File: src/rtl/y86_fetch_unit_pkg.sv
// ---------------------------------------------------------------------------
// y86_fetch_unit_pkg: Y86-64 icode/stat constants and fetch FSM states.
// Rev 1.0
// ---------------------------------------------------------------------------
`default_nettype none

package y86_fetch_unit_pkg;

  localparam logic [3:0] IHALT   = 4'h0;
  localparam logic [3:0] INOP    = 4'h1;
  localparam logic [3:0] IRRMOVQ = 4'h2;
  localparam logic [3:0] IIRMOVQ = 4'h3;
  localparam logic [3:0] IRMMOVQ = 4'h4;
  localparam logic [3:0] IMRMOVQ = 4'h5;
  localparam logic [3:0] IOPQ    = 4'h6;
  localparam logic [3:0] IJXX    = 4'h7;
  localparam logic [3:0] ICALL   = 4'h8;
  localparam logic [3:0] IRET    = 4'h9;
  localparam logic [3:0] IPUSHQ  = 4'hA;
  localparam logic [3:0] IPOPQ   = 4'hB;

  localparam logic [2:0] SAOK = 3'd1;
  localparam logic [2:0] SHLT = 3'd2;
  localparam logic [2:0] SADR = 3'd3;
  localparam logic [2:0] SINS = 3'd4;

  localparam logic [3:0] RNONE = 4'hF;

  typedef enum logic [2:0] {
    ST_FETCH_OP    = 3'd0,
    ST_FETCH_REG   = 3'd1,
    ST_FETCH_CONST = 3'd2,
    ST_DONE        = 3'd3,
    ST_WAIT_PC     = 3'd4,
    ST_HALTED      = 3'd5
  } fetch_state_e;

  // Byte length of an instruction: opcode byte, optional regid byte, optional 8-byte constant.
  function automatic logic [63:0] instr_len(input logic need_regids, input logic need_valc);
    return 64'd1 + {63'd0, need_regids} + (need_valc ? 64'd8 : 64'd0);
  endfunction

endpackage

`default_nettype wire

File: src/rtl/y86_predecode.sv
// ---------------------------------------------------------------------------
// y86_predecode: icode -> legality and operand-byte requirements.
// Rev 1.0
// ---------------------------------------------------------------------------
`default_nettype none

module y86_predecode (
  input  logic [3:0] icode,
  output logic       instr_valid,
  output logic       need_regids,
  output logic       need_valc
);
  import y86_fetch_unit_pkg::*;

  always_comb begin
    instr_valid = 1'b1;
    need_regids = 1'b0;
    need_valc   = 1'b0;
    case (icode)
      IHALT, INOP, IRET: begin
      end
      IRRMOVQ, IOPQ, IPUSHQ, IPOPQ: begin
        need_regids = 1'b1;
      end
      IIRMOVQ, IRMMOVQ, IMRMOVQ: begin
        need_regids = 1'b1;
        need_valc   = 1'b1;
      end
      IJXX, ICALL: begin
        need_valc = 1'b1;
      end
      default: begin
        instr_valid = 1'b0;
      end
    endcase
  end

endmodule

`default_nettype wire

File: src/rtl/y86_fetch_unit.sv
// ---------------------------------------------------------------------------
// y86_fetch_unit: byte-serial Y86-64 instruction fetch with valid/ready output.
// Optional imem watchdog: FETCH_TIMEOUT_EN. Rev 1.0
// ---------------------------------------------------------------------------
`default_nettype none

module y86_fetch_unit #(
  parameter logic [63:0] RESET_PC       = 64'h0,
  parameter int          TIMEOUT_CYCLES = 255
) (
  input  logic        clk_i,
  input  logic        rst_i,
  output logic        imem_req_o,
  output logic [63:0] imem_addr_o,
  input  logic        imem_rvalid_i,
  input  logic [7:0]  imem_rdata_i,
  input  logic        imem_err_i,
  output logic        instr_valid_o,
  input  logic        instr_ready_i,
  output logic [3:0]  icode_o,
  output logic [3:0]  ifun_o,
  output logic [3:0]  rA_o,
  output logic [3:0]  rB_o,
  output logic [63:0] valC_o,
  output logic [63:0] valP_o,
  output logic [63:0] pc_o,
  input  logic        pc_load_i,
  input  logic [63:0] pc_next_i,
  output logic [2:0]  stat_o
);
  import y86_fetch_unit_pkg::*;

  fetch_state_e state;
  logic         req;
  logic         valid;
  logic [63:0]  pc;
  logic [63:0]  valc;
  logic [63:0]  valp;
  logic [63:0]  addr;
  logic [3:0]   icode;
  logic [3:0]   ifun;
  logic [3:0]   ra;
  logic [3:0]   rb;
  logic [2:0]   stat;
  logic [2:0]   kcnt;
  logic         need_regids;
  logic         need_valc;
  logic         pd_valid;
  logic         pd_regids;
  logic         pd_valc;
  logic         retire;
  logic         load_pc;
  logic         timeout;

  y86_predecode u_predecode (
    .icode       (imem_rdata_i[7:4]),
    .instr_valid (pd_valid),
    .need_regids (pd_regids),
    .need_valc   (pd_valc)
  );

  assign retire  = (state == ST_DONE) && instr_ready_i;
  // A next-PC strobe only counts when the unit is actually waiting for one.
  assign load_pc = pc_load_i &&
                   ((state == ST_WAIT_PC) ||
                    (retire && (stat == SAOK) && (icode != IHALT)));

  always_comb begin
    addr = pc;
    case (state)
      ST_FETCH_REG:   addr = pc + 64'd1;
      ST_FETCH_CONST: addr = pc + (need_regids ? 64'd2 : 64'd1) + {61'd0, kcnt};
      default:        addr = pc;
    endcase
  end

`ifdef FETCH_TIMEOUT_EN
  localparam int TMO_W = (TIMEOUT_CYCLES > 255) ? $clog2(TIMEOUT_CYCLES + 1) : 8;
  logic [TMO_W-1:0] tmo_cnt;

  always_ff @(posedge clk_i) begin
    if (rst_i || !req || imem_rvalid_i || timeout) begin
      tmo_cnt <= '0;
    end else begin
      tmo_cnt <= tmo_cnt + TMO_W'(1);
    end
  end

  assign timeout = req && !imem_rvalid_i && (tmo_cnt == TMO_W'(TIMEOUT_CYCLES - 1));
`else
  logic unused_timeout_cfg;
  assign unused_timeout_cfg = (TIMEOUT_CYCLES == 0);
  assign timeout            = 1'b0;
`endif

  always_ff @(posedge clk_i) begin
    if (rst_i) begin
      state       <= ST_FETCH_OP;
      pc          <= RESET_PC;
      req         <= 1'b0;
      valid       <= 1'b0;
      icode       <= IHALT;
      ifun        <= 4'h0;
      ra          <= RNONE;
      rb          <= RNONE;
      valc        <= 64'd0;
      valp        <= 64'd0;
      stat        <= SAOK;
      kcnt        <= 3'd0;
      need_regids <= 1'b0;
      need_valc   <= 1'b0;
    end else if (load_pc) begin
      state       <= ST_FETCH_OP;
      pc          <= pc_next_i;
      req         <= 1'b0;
      valid       <= 1'b0;
      icode       <= IHALT;
      ifun        <= 4'h0;
      ra          <= RNONE;
      rb          <= RNONE;
      valc        <= 64'd0;
      valp        <= 64'd0;
      stat        <= SAOK;
      kcnt        <= 3'd0;
      need_regids <= 1'b0;
      need_valc   <= 1'b0;
    end else begin
      case (state)
        ST_FETCH_OP, ST_FETCH_REG, ST_FETCH_CONST: begin
          if (!req) begin
            req <= 1'b1;
          end else if (imem_rvalid_i && imem_err_i) begin
            stat  <= SADR;
            req   <= 1'b0;
            valid <= 1'b1;
            state <= ST_DONE;
          end else if (imem_rvalid_i) begin
            if (state == ST_FETCH_OP) begin
              icode       <= imem_rdata_i[7:4];
              ifun        <= imem_rdata_i[3:0];
              need_regids <= pd_regids;
              need_valc   <= pd_valc;
              valp        <= pc + instr_len(pd_regids, pd_valc);
              if (!pd_valid) begin
                stat  <= SINS;
                req   <= 1'b0;
                valid <= 1'b1;
                state <= ST_DONE;
              end else if (pd_regids) begin
                state <= ST_FETCH_REG;
              end else if (pd_valc) begin
                state <= ST_FETCH_CONST;
              end else begin
                req   <= 1'b0;
                valid <= 1'b1;
                state <= ST_DONE;
              end
            end else if (state == ST_FETCH_REG) begin
              ra <= imem_rdata_i[7:4];
              rb <= imem_rdata_i[3:0];
              if (need_valc) begin
                state <= ST_FETCH_CONST;
              end else begin
                req   <= 1'b0;
                valid <= 1'b1;
                state <= ST_DONE;
              end
            end else begin
              valc[{kcnt, 3'b000} +: 8] <= imem_rdata_i;
              kcnt <= kcnt + 3'd1;
              if (kcnt == 3'd7) begin
                req   <= 1'b0;
                valid <= 1'b1;
                state <= ST_DONE;
              end
            end
          end else if (timeout) begin
            stat  <= SADR;
            req   <= 1'b0;
            valid <= 1'b1;
            state <= ST_DONE;
          end
        end
        ST_DONE: begin
          if (retire) begin
            valid <= 1'b0;
            if (stat != SAOK) begin
              state <= ST_HALTED;
            end else if (icode == IHALT) begin
              stat  <= SHLT;
              state <= ST_HALTED;
            end else begin
              state <= ST_WAIT_PC;
            end
          end
        end
        ST_WAIT_PC, ST_HALTED: begin
        end
        default: begin
          state <= ST_HALTED;
        end
      endcase
    end
  end

  assign imem_req_o    = req;
  assign imem_addr_o   = addr;
  assign instr_valid_o = valid;
  assign icode_o       = icode;
  assign ifun_o        = ifun;
  assign rA_o          = ra;
  assign rB_o          = rb;
  assign valC_o        = valc;
  assign valP_o        = valp;
  assign pc_o          = pc;
  assign stat_o        = stat;

endmodule

`default_nettype wire

File: config.mk
export PLATFORM = ihp-sg13g2
export DESIGN_NAME = y86_fetch_unit
export DESIGN_NICKNAME = d
export VERILOG_FILES = /design/src/rtl/y86_fetch_unit_pkg.sv /design/src/rtl/y86_predecode.sv /design/src/rtl/y86_fetch_unit.sv
export SDC_FILE = /design/constraint.sdc
export NUM_CORES = 1
export LEC_CHECK = 0
export BUFFER_PORTS_ARGS = -buffer_cell sg13g2_buf_2
export CORE_MARGIN = 25
export CORE_UTILIZATION = 36
export DETAILED_ROUTE_END_ITERATION = 6
export PLACE_DENSITY = 0.63
export SLEW_MARGIN = 20
export SYNTH_ARGS = -nofsm -noshare
export SYNTH_HDL_FRONTEND = slang
export SYNTH_HIERARCHICAL = 1
export SYNTH_SLANG_ARGS = --single-unit
File: constraint.sdc
create_clock -name clk_i -period 2.5 [get_ports clk_i]
set_input_delay 0.375 -clock clk_i [delete_from_list [all_inputs] [get_ports clk_i]]
set_output_delay 0.375 -clock clk_i [all_outputs]
set_load 0.01 [all_outputs]
Word-level counts from Yosys, hierarchy flattened --
Index checks and enable logic that the tools add are counted.
Word-level totals: register bits 221, output and inout port bits 277, word-level logic and storage cells 133
Operators by class: add/subtract/negate cells 8, equality and inequality tests 30, shift-type cells 2, mux-type cells 52, bitwise operators 4, reductions and logical operators 23
Operators by type and width (number):
- $pmux W64 S2 | 1
- $add A64 B1 Y64 const B | 1
- $add A64 B2 Y64 | 1
- $add A64 B3 Y64 | 1
- $add A64 B5 Y64 | 1
- $bwmux W64 | 1
- $shift A8 B8 Y64 const A | 1
- $shiftx A8 B8 Y64 | 1
- $mux W3 | 15
- $mux W1 | 28
- $ne A5 B5 Y1 const B | 4
- $eq A4 B3 Y1 const B | 4
- $eq A4 B4 Y1 const B | 4
- $reduce_and A8 Y1 | 2
- $reduce_and A6 Y1 | 2
- $reduce_or A12 Y1 | 1
- $reduce_and A5 Y1 | 2
- $eq A3 B3 Y1 const B | 3
- $ne A3 B3 Y1 const B | 3
- $pmux W3 S3 | 1
- $eq A4 B2 Y1 const B | 2
- $logic_not A4 Y1 | 2
- $neg A6 Y8 | 1
- $reduce_or A7 Y1 | 1
- other kinds (22) | 36

Depth between registers and ports, before layout --
Gate-level depths: netlist (run 1).
depth after elaboration 11, gate-level depth with buffers 11

Hierarchy --
Netlist (run 1), hierarchy kept.
By module, submodules not included:
- y86_fetch_unit | times used 1, cells each 1586, area each 23891.6 µm², sequential area each 10826.5 µm²
- y86_predecode | times used 1, cells each 6, area each 81.6 µm², sequential area each 0.0 µm²

Worst setup path before layout (run 1) --
Ideal clock, no wire load.
path type reg2out, start point register pc[23], in the netlist pc_o[23], end point output port imem_addr_o[57], arrival 1.404 ns, data required time 2.125 ns, path slack 0.721 ns, stages on the path, launching flop included 9, path buffers 2, cells stage by stage dfrbpq_1 > buf_4 > nand4_1 > nor4_2 > nand4_1 > buf_2 > nor4_1 > a21oi_1 > nor2_1
On the way: word-level cells in the longest chain between the ends 3, elaborated cells between the ends (all ways) 4, classes of those cells 3 x add/sub; 1 x mux
RTL lines:
- start: declaration | RTL line y86_fetch_unit.sv:36 | logic [63:0] pc;
- start signal: assignment | RTL line y86_fetch_unit.sv:114 | pc <= pc_next_i;
- $add A64 B2 Y64 | RTL line y86_fetch_unit.sv:72 | ST_FETCH_CONST: addr = pc + (need_regids ? 64'd2 : 64'd1) + {61'd0, kcnt};
- $add A64 B3 Y64 | RTL line y86_fetch_unit.sv:72
- $pmux W64 S2 (*) | RTL line y86_fetch_unit.sv:70 | case (state)
- end: declaration | RTL line y86_fetch_unit.sv:14 | output logic [63:0] imem_addr_o,
Every way passes the cells marked *; elsewhere a longest branch is shown, timed or not.

Final worst setup path (run 1) --
start point register kcnt[0], end point output port imem_addr_o[58]
On the way: word-level cells in the longest chain between the ends 2
RTL lines:
- start: declaration | RTL line y86_fetch_unit.sv:45 | logic [2:0] kcnt;
- start signal: assignment | RTL line y86_fetch_unit.sv:170 | kcnt <= kcnt + 3'd1;
- $add A64 B3 Y64 | RTL line y86_fetch_unit.sv:72
- $pmux W64 S2 | RTL line y86_fetch_unit.sv:70
Every way passes these cells.

==> summary by stage, run 1 <==
Setup path
STA puts the critical path data arrival time at around 2.0 ns. The total buffers and inverters traversed by the critical path is 4. The launch instance of the worst register-to-register path is pc_o[5]$_SDFFE_PP0P_. The category of the worst setup path capture point is a primary output. The worst register-to-register path has a depth of 7.

Walking the worst path, the cells encountered are nand2_1 -> a221oi_1 -> buf_2 -> or2_1 -> a221oi_1 -> buf_4 -> buf_1 -> nor3_1 -> xor2_1 -> buf_2. The maximum single-stage delay on the critical path is 0.24 ns. The endpoint identified for the worst register-to-register timing path is valP_o[50]$_SDFFE_PP0P_.

Along the worst path, the maximum fanout reaches 7. The slowest stage of the critical path belongs to the cell dfrbpq_1. The slack of the worst reg-to-reg path is around 0.40 ns. The classification of the worst setup path is reg2out. The dominant delay contributor by cell family on the critical path is buffers and inverters. The data required time of the critical path is roughly 2.1 ns. STA classifies the critical path startpoint as a flop.

STA
The tightest hold path in the finished design has a slack of 0.240 ns. Of the available clock period, the critical path in the final layout requires 96.4%. The slew of the pin with the lowest slew margin is approximately 0.47 ns.

The time the final worst path needs with I/O delays and setup is roughly 2.4 ns. The final count of hold timing violations came to 0. The max-fanout violation count is 0. Setup violations remaining at the end of the flow were counted as 0. Across the routed clock network, the largest skew measured is roughly 0.0074 ns. The final max-slew violation count came to 0. For this run, the top clock speed supported by timing is between 400 and 500 MHz. Measured against its own limit, the worst slew margin works out to between 80% and 90%.

Placement
Detailed placement ended at an HPWL of ~62,000 um. At the end of routability-driven placement, the weighted congestion stood at slightly above 0.6. The total cell area at the placement stage is around 0.028 sq mm. The port buffer count is between 300 and 400.

Floorplanning
For this configuration, the core starts out at a cell density of 36.8%. For this design the top-level I/O count stands at 355. The horizontal extent of the die is 308 um.

The core region is around 0.065 sq mm. The die covers around 0.095 sq mm. Measured along the y axis, the die boundary spans 308 um. Tap insertion was completed with 0 tapcells.

The initialized floorplan defines 67 standard-cell rows.

Worst hold path
The worst hold path begins at pc_next_i[12]. The destination of the worst hold path is pc_o[12]$_SDFFE_PP0P_. The path category of the worst min-delay check is in2reg.

The worst hold path was traced through 3 stages.

Pwr
The worst-case IR drop observed on VDD is ~0.0053 V. The power per cell area is between 200 and 300 mW/mm^2. The cell leakage power is between 2000 and 2500 nW.

The clock network is responsible for approximately a third of the overall power. The switching share of power is about 16%. The power share of the combinational group is about 5.0%. In this run the power spent charging and discharging nets is 0.00134 W. The internal power component is 0.00679 W. The share of total power dissipated in sequential elements is 60.1%.

Drt
In this run, the number of DRC markers left after iteration 0 of detailed routing was 1,008. The remaining antenna violation count after routing is 0. The remaining routing DRC violations is 0. After detailed routing, the average wire length per cell comes to around 33 um. The routed layout has 13,400 vias.

Before antenna repair, the detailed router went through 5 iterations. Dividing the detail-routed via count by the number of cells gives approximately 6.0. Summed over all layers, the routed wires come to about 75,000 um.

Synth
The top cell type by total area after synthesis is dfrbpq_1. The Yosys warning count is 4. The synthesized design contains 221 register bits. The mapped netlist covers around 0.024 sq mm. Yosys attributes the largest share of cell area to dfrbpq_1 45%, nand2_1 7.1%, a21oi_1 6.9%. The portion of synthesized cell area occupied by the leading cell type is 45.2%. The sequential-to-total area share from yosys stat is ~45%. By instance count, the leading cell after synthesis is nand2_1. In the synthesized netlist the dominant register cell turns out to be dfrbpq_1. After technology mapping, the gate count stands at approximately 1,600. The commonest cells after synthesis are 233 x nand2_1, 221 x dfrbpq_1, 183 x a21oi_1, 130 x buf_1, 107 x nor2_1. The count of distinct cell types in the synthesized netlist is 36. The mean cell area of the mapped netlist is between 15 and 20 sq um.

Run status
The flow ran to the end, and the final reports show no timing, DRC or antenna violations.

Flow run
The count of max-cap constraint violations is 0.

Clock tree
The TritonCTS buffer count is 33. The hold buffer count at cts is 0. The H-tree depth reported by CTS is 2. For this design, the sink count on the clock tree is 221. The maximum clock insertion buffer count is 3. CTS placed an instance of buf_8 at the clock tree root. For the worst-skew pair, the clock arrives at the later sink with an insertion delay of ~0.31 ns. TritonCTS built the clock tree.

The clock-pin slew of the registers on the worst-case setup and hold paths is 0.03 ns.

Global route
The wire length of the first global-routing pass is around 110,000 um. The number of global-route vias before repair is between 10,000 and 15,000. The maximum number of pins on one net before global-route repair is 9. For this run the aggregate overflow at the end of global routing stands at 0. The initial antenna violation count came to 0.

The global-route total usage across every layer is under 10%.

Finish
The filler cell count in the final layout is a little over 4,000. The count of antenna diodes in the layout is 0. Summing all multi-input logic gate instances after layout gives approximately 0.011 sq mm. The total number of nets in the final design is 2,308.

The total non-filler cell area in the finished layout is 0.0302 sq mm. The sequential cell area in the final layout is 0.0108 sq mm. From synthesis to final layout, the design area changed by 26.1%. The share of post-route cells with drive strength above 1 is between 10% and 20%.
[timing repair]
item	in CTS	in global routing
gates resized for setup	5	27
pin swaps	3	12
setup buffers	6	15
endpoints found under the setup margin	44	39
endpoints found under the hold margin	0	0
[area by class of cell]
class,count,share of cell area (%)
repair buffers,567,16.1
flip-flops and latches,221,35.8
multi-input cells,1162,37.7
clock buffers,34,4.67
inverters,24,0.432
tie cells,221,5.31
[per-stage QoR]
step           setup TNS (ns)  worst slack, ns  utilization [%]  cells  total power [W]
5_1_grt               -0.0845          -0.0248             46.4   2229          0.00834
4_1_cts                     0          0.00897             46.0   2214          0.00815
2_1_floorplan               0            0.721                -   1812          0.00514
3_3_place_gp                0           0.0677             43.7   2174          0.00532
6_report                    0           0.0902             46.4   2229          0.00813
3_5_place_dp                0            0.126             43.7   2174          0.00533
[worst max-delay path by stage]
stage | startpoint | endpoint | slack (ns) | cells past startpoint
6_report | kcnt[0]$_SDFFE_PP0P_ | imem_addr_o[58] | 0.09 | 10
2_1_floorplan | pc_o[23]$_SDFFE_PP0P_ | imem_addr_o[57] | 0.72 | 8
3_5_place_dp | pc_o[12]$_SDFFE_PP0P_ | imem_addr_o[60] | 0.13 | 6
4_1_cts | pc_o[5]$_SDFFE_PP0P_ | imem_addr_o[58] | 0.009 | 7
5_1_grt | kcnt[0]$_SDFFE_PP0P_ | imem_addr_o[48] | -0.02 | 10
3_3_place_gp | pc_o[18]$_SDFFE_PP0P_ | imem_addr_o[43] | 0.07 | 7
[metal layers]
layer   GRT usage (%)  vias up  routed length (um)
Metal1              -     6609                   -
Metal2           22.2     6275               34700
Metal3           17.0      478               35500
Metal4           1.20       20                4240
Metal5              0        -                 109
[placed cells by master (no fill, tap or decap), drive strengths merged, types with 24 or more instances in the layout]
cell	n
o21ai	52
nand4	55
nor4	42
nor3	59
xnor2	71
mux2	30
dfrbpq	221
xor2	25
inv	24
nand2b	76
nand3	76
and2	52
tiehi	221
nor2	108
buf	601
a21oi	183
nand2	235
[cell families (layout without fill, tap and decap cells)]
| kind of cell | Yosys count | in the layout | share of synthesized area, % |
|---|---|---|---|
| other cells | 1 | 221 | 0.0303 |
| mux | 30 | 30 | 2.28 |
| simple gates | 780 | 780 | 28.8 |
| flops | 221 | 221 | 45.2 |
| xor+xnor | 96 | 96 | 5.81 |
| compound gates | 256 | 256 | 9.97 |
| buf+inv | 208 | 625 | 7.91 |
[worst register-to-register path: cells and delay by family (launching register included)]
family                 cells  stage delay (ns)
and+or+nand+nor            4             1.26
AOI/OAI and AO/OA          2             0.30
DFF                        1             0.28
buffers and inverters      1             0.15
[flip-flops by register name, indices dropped and copies added (netlist names)]
signal         cells
stat_o             3
rB_o               4
state              3
pc_o              64
kcnt               3
instr_valid_o      1
need_valc          1
valP_o            64
imem_req_o         1
icode_o            4
ifun_o             4
valC_o            64
rA_o               4
need_regids        1
[power by group through the flow]
stage | logic, W | clock network, W | registers, W
2_1_floorplan | 0.000206 | 0 | 0.00493
3_3_place_gp | 0.000395 | 0 | 0.00493
3_5_place_dp | 0.000400 | 0 | 0.00493
4_1_cts | 0.000402 | 0.00286 | 0.00489
5_1_grt | 0.000453 | 0.00300 | 0.00489
6_report | 0.000406 | 0.00284 | 0.00489
(Power assumes the default switching activity.)
==> run 2: changes to the inputs <==
GPL_TIMING_DRIVEN = 1   (was not set)
REMOVE_ABC_BUFFERS = 1   (was not set)
clock period = 2.4 ns   (was 2.5 ns; I/O delays follow)
==> run 2 against run 1 <==
Combinational power grew 6.2%. Clock power grew 4%. Critical endpoint is now imem_addr_o[11]. Largest power group unchanged. Setup slack lost 0.016 ns.
==> summary by stage, run 2 (synthesized netlist as in run 1, its figures left out) <==
Placement
The post-detailed-placement half-perimeter wirelength came to 62,100 um (was 61,900 um). The routability-driven placement congestion ratio came to 0.601 (was 0.615). The port buffer count is 354 (unchanged).

Global route
The global-route track usage on Metal2 was 22.7% (was 22.2%). The Metal3 usage in global routing came to 17.1% (was 17.0%). The routing usage on Metal4 was 0.552% (was 1.20%).

The wire length of the first global-routing pass is 106,000 um (about the same). The initial antenna violation count is 0 (unchanged). The most used routing layer in global routing is Metal2 (unchanged).

The total global routing overflow is 0 (unchanged). The number of global-route vias before repair came to 13,500 (was 13,700). The global-route total usage across every layer came to 9.96% (about the same). The maximum number of pins on one net before global-route repair is 9 (unchanged).

STA
The worst-case clock skew is 0.0145 ns (was 0.00735 ns). The time the final worst path needs with I/O delays and setup is approximately 2.3 ns. The final count of hold timing violations came to 0 (unchanged). The minimum hold slack is 0.222 ns (was 0.240 ns). The number of setup violations in the final report is 0 (unchanged).

The final max-slew violation count is 0 (unchanged). The tightest slew margin relative to the limit is 80.6% (was 81.1%). The maximum clock rate is between 400 and 500 MHz. Dividing the final minimum period by the clock period gives between 90% and 100%. The max-fanout violation count is 0 (unchanged).

The slew of the pin with the lowest slew margin is 0.487 ns (was 0.474 ns).

Setup path
The data required time of the critical path was 2.04 ns (was 2.12 ns). The cell repeated most along the worst path is buf_1. The cell with the biggest individual delay on the critical path was nor2_1 (was dfrbpq_1). The total buffers and inverters traversed by the critical path is 5 (was 4). Cells along the critical path: buf_8 -> and4_1 -> a21oi_2 -> buf_1 -> nor3_1 -> a221oi_1 -> buf_4 -> buf_1 -> nor2_1 -> xor2_1 -> buf_2 (was nand2_1 -> a221oi_1 -> buf_2 -> or2_1 -> a221oi_1 -> buf_4 -> buf_1 -> nor3_1 -> xor2_1 -> buf_2). The maximum single-stage delay on the critical path was 0.28 ns (was 0.24 ns).

The dominant delay contributor by cell family on the critical path is simple AND/OR/NAND/NOR gates (was buffers and inverters). The arrival time at the worst endpoint is 1.97 ns (was 2.03 ns). The classification of the worst setup path is reg2out (unchanged). The type of origin of the critical path is a flop (unchanged).

The maximum net fanout on the critical path is 6 (was 7). The category of the worst setup path capture point is a primary output (unchanged).

Floorplanning
The horizontal extent of the die is 308 um (unchanged). The initial core utilization came to 36.8% (unchanged). The overall die area is 0.0949 sq mm (unchanged). The number of rows in the core area is 67 (unchanged).

The tap cell count is 0 (unchanged). The number of placed I/O pins was 355 (unchanged). The core footprint is 0.0652 sq mm (unchanged). The vertical die dimension was 308 um (unchanged).

Pwr
The power share of the combinational group is 5.1% (was 5.0%). The internal power component was 0.00708 W (was 0.00679 W). The sequential group share of total power is 60.0% (was 60.1%).

The total power after layout is 0.00848 W (was 0.00813 W). The switching share of power is 16.5% (was 16.4%). The worst ir drop on vdd came to 0.00584 V (was 0.00533 V). The power dissipated by switching net loads is 0.00140 W (was 0.00134 W).

The power per cell area is 277 mW/mm^2 (was 269 mW/mm^2). The cell leakage power is 2300 nW (about the same). The clock share of power is 34.9% (about the same).

Flow run
The count of max-cap constraint violations came to 0 (unchanged).

Finish
The share of post-route cells with drive strength above 1 is 20.9% (was 19.9%). The count of antenna diodes in the layout came to 0 (unchanged). The area added between synthesis and finish came to 27.5% (was 26.1%). The commonest non-fill, non-tap cell in the layout is buf_2 (unchanged). Most used cells in the layout excluding fill and tap cells: 375 x buf_2, 230 x nand2_1, 221 x tiehi (was 370 x buf_2, 231 x nand2_1, 221 x tiehi). The total number of nets in the final design was 2,332 (was 2,308).

Drt
The via density per instance is 5.98 (was 6.00). The overall via count from detail_route was 13,500 (was 13,400). The final routed wire length divided by cell count is 33.2 um (was 33.4 um). The starting DRC count in detailed routing is 907 (was 1,008). The remaining antenna violation count after routing is 0 (unchanged). The number of iterations in the first detailed-routing pass is 6 (was 5). The sum of routed wire length over all layers came to 74,800 um (was 74,500 um). The routed length on Metal2 is 35,400 um (was 34,700 um).

The remaining routing DRC violations is 0 (unchanged). The routed length on Metal4 is 3610 um (was 4240 um). The Metal3 wire length is 35,600 um (was 35,500 um).

Run status
Result of the run: finished clean (unchanged).

Clock tree
The number of clock sinks seen by CTS is 221 (unchanged). The clock tree from TritonCTS was built (unchanged). The hold buffer count at cts came to 0 (unchanged).

The clock-pin slew of the registers on the worst-case setup and hold paths is 0.03 ns (about the same). The TritonCTS buffer count came to 33 (unchanged). The cell at the root of the clock tree was buf_8 (unchanged). The H-tree depth reported by CTS was 2 (unchanged).

The clock latency of the later-clocked register in the worst-skew pair is 0.31 ns (about the same). The maximum clock insertion buffer count was 3 (unchanged).

Worst hold path
The path category of the worst min-delay check is in2reg (unchanged).
-- run 2: final timing paths --
path	startpoint	end	slack, ns	cells after the start
worst max-delay path	pc_o[0]$_SDFFE_PP0P_	imem_addr_o[11]	0.07	11
worst min-delay path	pc_next_i[47]	pc_o[47]$_SDFFE_PP0P_	0.22	3
worst max register to register	pc_o[25]$_SDFFE_PP0P_	valP_o[49]$_SDFFE_PP0P_	0.29	7
worst min register to register	instr_valid_o$_SDFFE_PP0P_	instr_valid_o$_SDFFE_PP0P_	0.28	2
-- run 2: area by class of cell --
class / instances / area (sq um)
Sequential cell: 221 / 10800
Multi-Input combinational cell: 1162 / 11400
Inverter: 24 / 131
Fill cell: 3993 / 34600
Tie cell: 221 / 1600
Clock buffer: 34 / 1410
Timing Repair Buffer: 591 / 5150
-- run 2: power by group through the flow --
| stage | Combinational (W) | Clock, W | Sequential (W) |
|---|---|---|---|
| finish | 0.000431 | 0.00296 | 0.00509 |
| global route | 0.000482 | 0.00312 | 0.00509 |
| CTS | 0.000427 | 0.00298 | 0.00509 |
| detailed placement | 0.000424 | 0 | 0.00513 |
| global placement | 0.000421 | 0 | 0.00513 |
| floorplan | 0.000184 | 0 | 0.00514 |
-- run 2: metrics by stage --
step	worst slack (ns)	util (%)	area [sq um]	cells	TNS, ns
final	0.0745	46.9	30600	2253	0
after global routing	-0.0387	46.9	30600	2253	-0.196
after CTS	0.00272	46.1	30100	2224	0
after detailed placement	0.124	43.8	28500	2183	0
after global placement	0.155	43.8	28500	2183	0
after floorplan	-0.853	-	23800	1628	-104.96
-- run 2: worst reg2reg max path, stage by stage, from the launching register on --
cell and delay (ns):
dfrbpq_1 0.27, buf_1 0.18, and2_1 0.19, nand4_1 0.27, nor4_2 0.49, nand4_1 0.30, xnor2_1 0.19, a21oi_1 0.10
-- run 2: timing repair --
item | CTS | global route
gates resized for setup | 12 | 48
pin swaps | 6 | 19
hold endpoints to repair | 0 | 0
endpoints found under the setup margin | 49 | 56
setup buffers | 7 | 29
-- run 2: layer usage --
layer   vias up  part of all wire, %
Metal1     6663                    -
Metal2     6345                   47
Metal3      457                   48
Metal4       18                  4.8
Metal5        -                 0.28
==> run 3: changes to the inputs <==
PLACE_DENSITY = 0.64   (was 0.63)
SYNTH_HIERARCHICAL = not set   (was 1)
==> run 3 against run 2 <==
Total power hardly changed. Largest power group unchanged. Count of clock-buffer cells in the layout stayed put. Hold slack better by 0.0026 ns. Clock power hardly changed. Die area is 2.4% lower. Critical endpoint is now imem_addr_o[51]. Register-to-register slack better by 0.16 ns. Clock skew is 0.0011 ns lower. Maximum frequency is 1.1% higher.
==> summary by stage, run 3 <==
STA
The final max-slew violation count is 0 (unchanged). The maximum clock rate is 435 MHz (was 430 MHz). The post-route fraction of the period consumed by the critical path is 95.8% (was 96.9%).

The time the final worst path needs with I/O delays and setup was 2.30 ns (was 2.33 ns). The sum of negative setup slack is 0 ns (unchanged). The max-fanout violation count is 0 (unchanged). The number of setup violations in the final report is 0 (unchanged). Setup repair after global routing could not meet its margin everywhere. The slew of the pin with the lowest slew margin came to 0.544 ns (was 0.487 ns). The worst-case clock skew is 0.0134 ns (was 0.0145 ns). The post-route worst setup slack is 0.100 ns (was 0.0745 ns). The final count of hold timing violations came to 0 (unchanged). The tightest slew margin relative to the limit is 78.3% (was 80.6%).

Clock tree
The maximum clock insertion buffer count came to 3 (unchanged). The hold buffer count at cts is 0 (unchanged). The clock tree from TritonCTS is built (unchanged).

The TritonCTS buffer count is 33 (unchanged). The H-tree depth reported by CTS is 2 (unchanged). The number of clock sinks seen by CTS is 221 (unchanged). The cell at the root of the clock tree is buf_8 (unchanged).

The clock latency of the later-clocked register in the worst-skew pair is 0.31 ns (about the same). The clock-pin slew of the registers on the worst-case setup and hold paths came to 0.03 ns (about the same).

Drt
The number of iterations in the first detailed-routing pass came to 4 (was 6). The remaining routing DRC violations is 0 (unchanged). The via density per instance was 5.84 (was 5.98). The overall via count from detail_route was 12,700 (was 13,500). The remaining antenna violation count after routing was 0 (unchanged). The sum of routed wire length over all layers came to 73,800 um (was 74,800 um). The final routed wire length divided by cell count is 33.9 um (was 33.2 um). The starting DRC count in detailed routing is 750 (was 907).

Synth
The mean cell area of the mapped netlist was 15.3 sq um (was 15.1 sq um). The synthesized cell area is 0.0233 sq mm (was 0.0240 sq mm). The portion of synthesized cell area occupied by the leading cell type is 46.5% (was 45.2%). The synthesized-area fraction occupied by xor and xnor cells is 5.67% (was 5.81%). The count of distinct cell types in the synthesized netlist is 35 (was 36).

The Yosys warning count is 1 (was 4). The cell with the most instances after synthesis is nand2_1 (unchanged). The multiplexer fraction of the synthesized cell area is 3.12% (was 2.28%). The sequential-to-total area share from yosys stat is 46.5% (was 45.2%). The post-synthesis cell count is 1,522 (was 1,592). The synthesized-area fraction occupied by ao, oa, aoi and oai cells came to 11.8% (was 9.97%). The prevailing post-synth register cell is dfrbpq_1 (unchanged). The simple-gate share of the synthesized area was 25.7% (was 28.8%). Cell types occupying the most area after synthesis: dfrbpq_1 46%, nand2_1 8.5%, a21oi_1 7.7% (was dfrbpq_1 45%, nand2_1 7.1%, a21oi_1 6.9%). The main combinational cell family by area after synthesis is simple AND/OR/NAND/NOR gates (unchanged). The top cell type by total area after synthesis is dfrbpq_1 (unchanged).

The register bit count reported by yosys is 221 (unchanged). Leading cell types by count after synthesis: 274 x nand2_1, 221 x dfrbpq_1, 197 x a21oi_1, 87 x buf_1, 86 x nor2_1 (was 233 x nand2_1, 221 x dfrbpq_1, 183 x a21oi_1, 130 x buf_1, 107 x nor2_1).

Pwr
The power per cell area is 285 mW/mm^2 (was 277 mW/mm^2). The total power after layout is 0.00848 W (about the same). The worst ir drop on vdd is 0.0168 V (was 0.00584 V). The cell leakage power was 2240 nW (was 2300 nW).

Placement
The routability-driven placement congestion ratio is 0.605 (was 0.601). The number of placed instances with taps included came to 2,106 (was 2,183). The pre-CTS setup slack is 0.279 ns (was 0.124 ns). The post-detailed-placement half-perimeter wirelength is 61,500 um (was 62,100 um). The port buffer count is 354 (unchanged).

Floorplanning
The number of rows in the core area is 66 (was 67). The vertical die dimension is 304 um (was 308 um). The initial core utilization is 36.8% (about the same).

The core footprint is 0.0633 sq mm (was 0.0652 sq mm). The horizontal extent of the die was 304 um (was 308 um). The number of placed I/O pins was 355 (unchanged). The tap cell count is 0 (unchanged). The overall die area is 0.0927 sq mm (was 0.0949 sq mm).

Finish
The final cell utilization of the core is 46.9% (about the same). The final cell count without fillers is 2,174 (was 2,253). The share of post-route cells with drive strength above 1 is 21.7% (was 20.9%).

Most used cells in the layout excluding fill and tap cells: 371 x buf_2, 272 x nand2_1, 221 x tiehi (was 375 x buf_2, 230 x nand2_1, 221 x tiehi). The filler cell count in the final layout is 3,861 (was 3,993). The area added between synthesis and finish came to 27.5% (about the same).

The count of antenna diodes in the layout was 0 (unchanged). The total number of nets in the final design was 2,253 (was 2,332). The commonest non-fill, non-tap cell in the layout is buf_2 (unchanged).

Global route
The initial antenna violation count is 0 (unchanged). The most used routing layer in global routing is Metal2 (unchanged). The wire length of the first global-routing pass is 104,000 um (was 106,000 um). The maximum number of pins on one net before global-route repair was 9 (unchanged). The global-route total usage across every layer is 10.0% (was 9.96%).

The global-route track usage on Metal2 is 23.2% (was 22.7%). The total global routing overflow is 0 (unchanged). The Metal3 usage in global routing is 17.4% (was 17.1%). The number of global-route vias before repair is 12,900 (was 13,500). The routing usage on Metal4 is 0.138% (was 0.552%).

Setup path
The arrival time at the worst endpoint is 1.94 ns (was 1.97 ns). The depth of the worst register-to-register path is 9 (was 7). The maximum net fanout on the critical path is 5 (was 6). The classification of the worst setup path is reg2out (unchanged). The data required time of the critical path is 2.04 ns (about the same). The type of origin of the critical path is a flop (unchanged). The category of the worst setup path capture point is a primary output (unchanged).

Worst hold path
The number of cells on the worst hold path is 3 (unchanged). The path category of the worst min-delay check is in2reg (unchanged).

Run status
Result of the run: finished clean (unchanged).

Flow run
The count of max-cap constraint violations is 0 (unchanged).
-- run 3: changes by cell type in the layout (fill, tap and decap cells not counted), sizes merged, moves of 13 or more --
cell	previous run	this run
buf	625	595
nand2b	76	14
a21oi	183	200
nor2	108	95
o21ai	52	72
nor4	42	18
nor3	59	45
nand4	55	34
nand2	235	279
-- run 3: per-stage QoR --
stage               instance area, sq um  hold slack (ns)
floorplan                          23400            0.285
global placement                   27900            0.283
detailed placement                 27900            0.286
CTS                                29300            0.195
global route                       29700            0.200
finish                             29700            0.225
-- run 3: worst paths after layout --
| check | end | slack (ns) | from |
|---|---|---|---|
| worst max-delay path | imem_addr_o[51] | 0.10 | pc_o[26]$_SDFFE_PP0P_ |
| worst min-delay path | pc_o[29]$_SDFFE_PP0P_ | 0.22 | pc_next_i[29] |
| worst min register to register | valP_o[34]$_SDFFE_PP0P_ | 0.29 | valP_o[34]$_SDFFE_PP0P_ |
| worst max register to register | valP_o[24]$_SDFFE_PP0P_ | 0.45 | icode_o[3]$_SDFFE_PP0P_ |
-- run 3: layer usage --
metal	vias up	part of all wire [%]	routed length (um)
Metal5	-	0.084	62
Metal4	9	3.4	2540
Metal3	368	48	35200
Metal2	5941	49	36000
Metal1	6382	-	-
-- run 3: kinds of logic (layout without fill, tap and decap cells) --
family	count (synthesis)	after routing
simple gates	682	682
xor+xnor	91	91
flops	221	221
other cells	1	221
compound gates	293	293
buf+inv	194	626
mux	40	40
-- run 3: cell type report --
cell class / count / area, sq um / area share, %
Clock buffer: 34 / 1410 / 4.75
Inverter: 31 / 169 / 0.568
Multi-Input combinational cell: 1106 / 10800 / 36.5
Sequential cell: 221 / 10800 / 36.5
Tie cell: 221 / 1600 / 5.40
Timing Repair Buffer: 561 / 4850 / 16.3
-- run 3: power by group --
part           total (W)  internal [W]  switching [W]
combinational   0.000424      0.000145       0.000279
clock            0.00296       0.00187        0.00109
sequential       0.00510       0.00506      0.0000315
total            0.00848       0.00708        0.00140
-- run 3: worst max-delay path: stages, from the launching register on --
cell and delay, ns:
dfrbpq_1 0.23, buf_1 0.18, nand3_1 0.21, nor4_2 0.20, nand4_1 0.22, nor4_2 0.22
buf_2 0.14, xor2_1 0.11, buf_2 0.12
-- run 3: timing repair --
| item | CTS | global route |
|---|---|---|
| endpoints found under the setup margin | 14 | 51 |
| hold endpoints to repair | 0 | 0 |
| pin swaps | 3 | 20 |
| setup buffers | 1 | 33 |
| resized for setup | 4 | 24 |
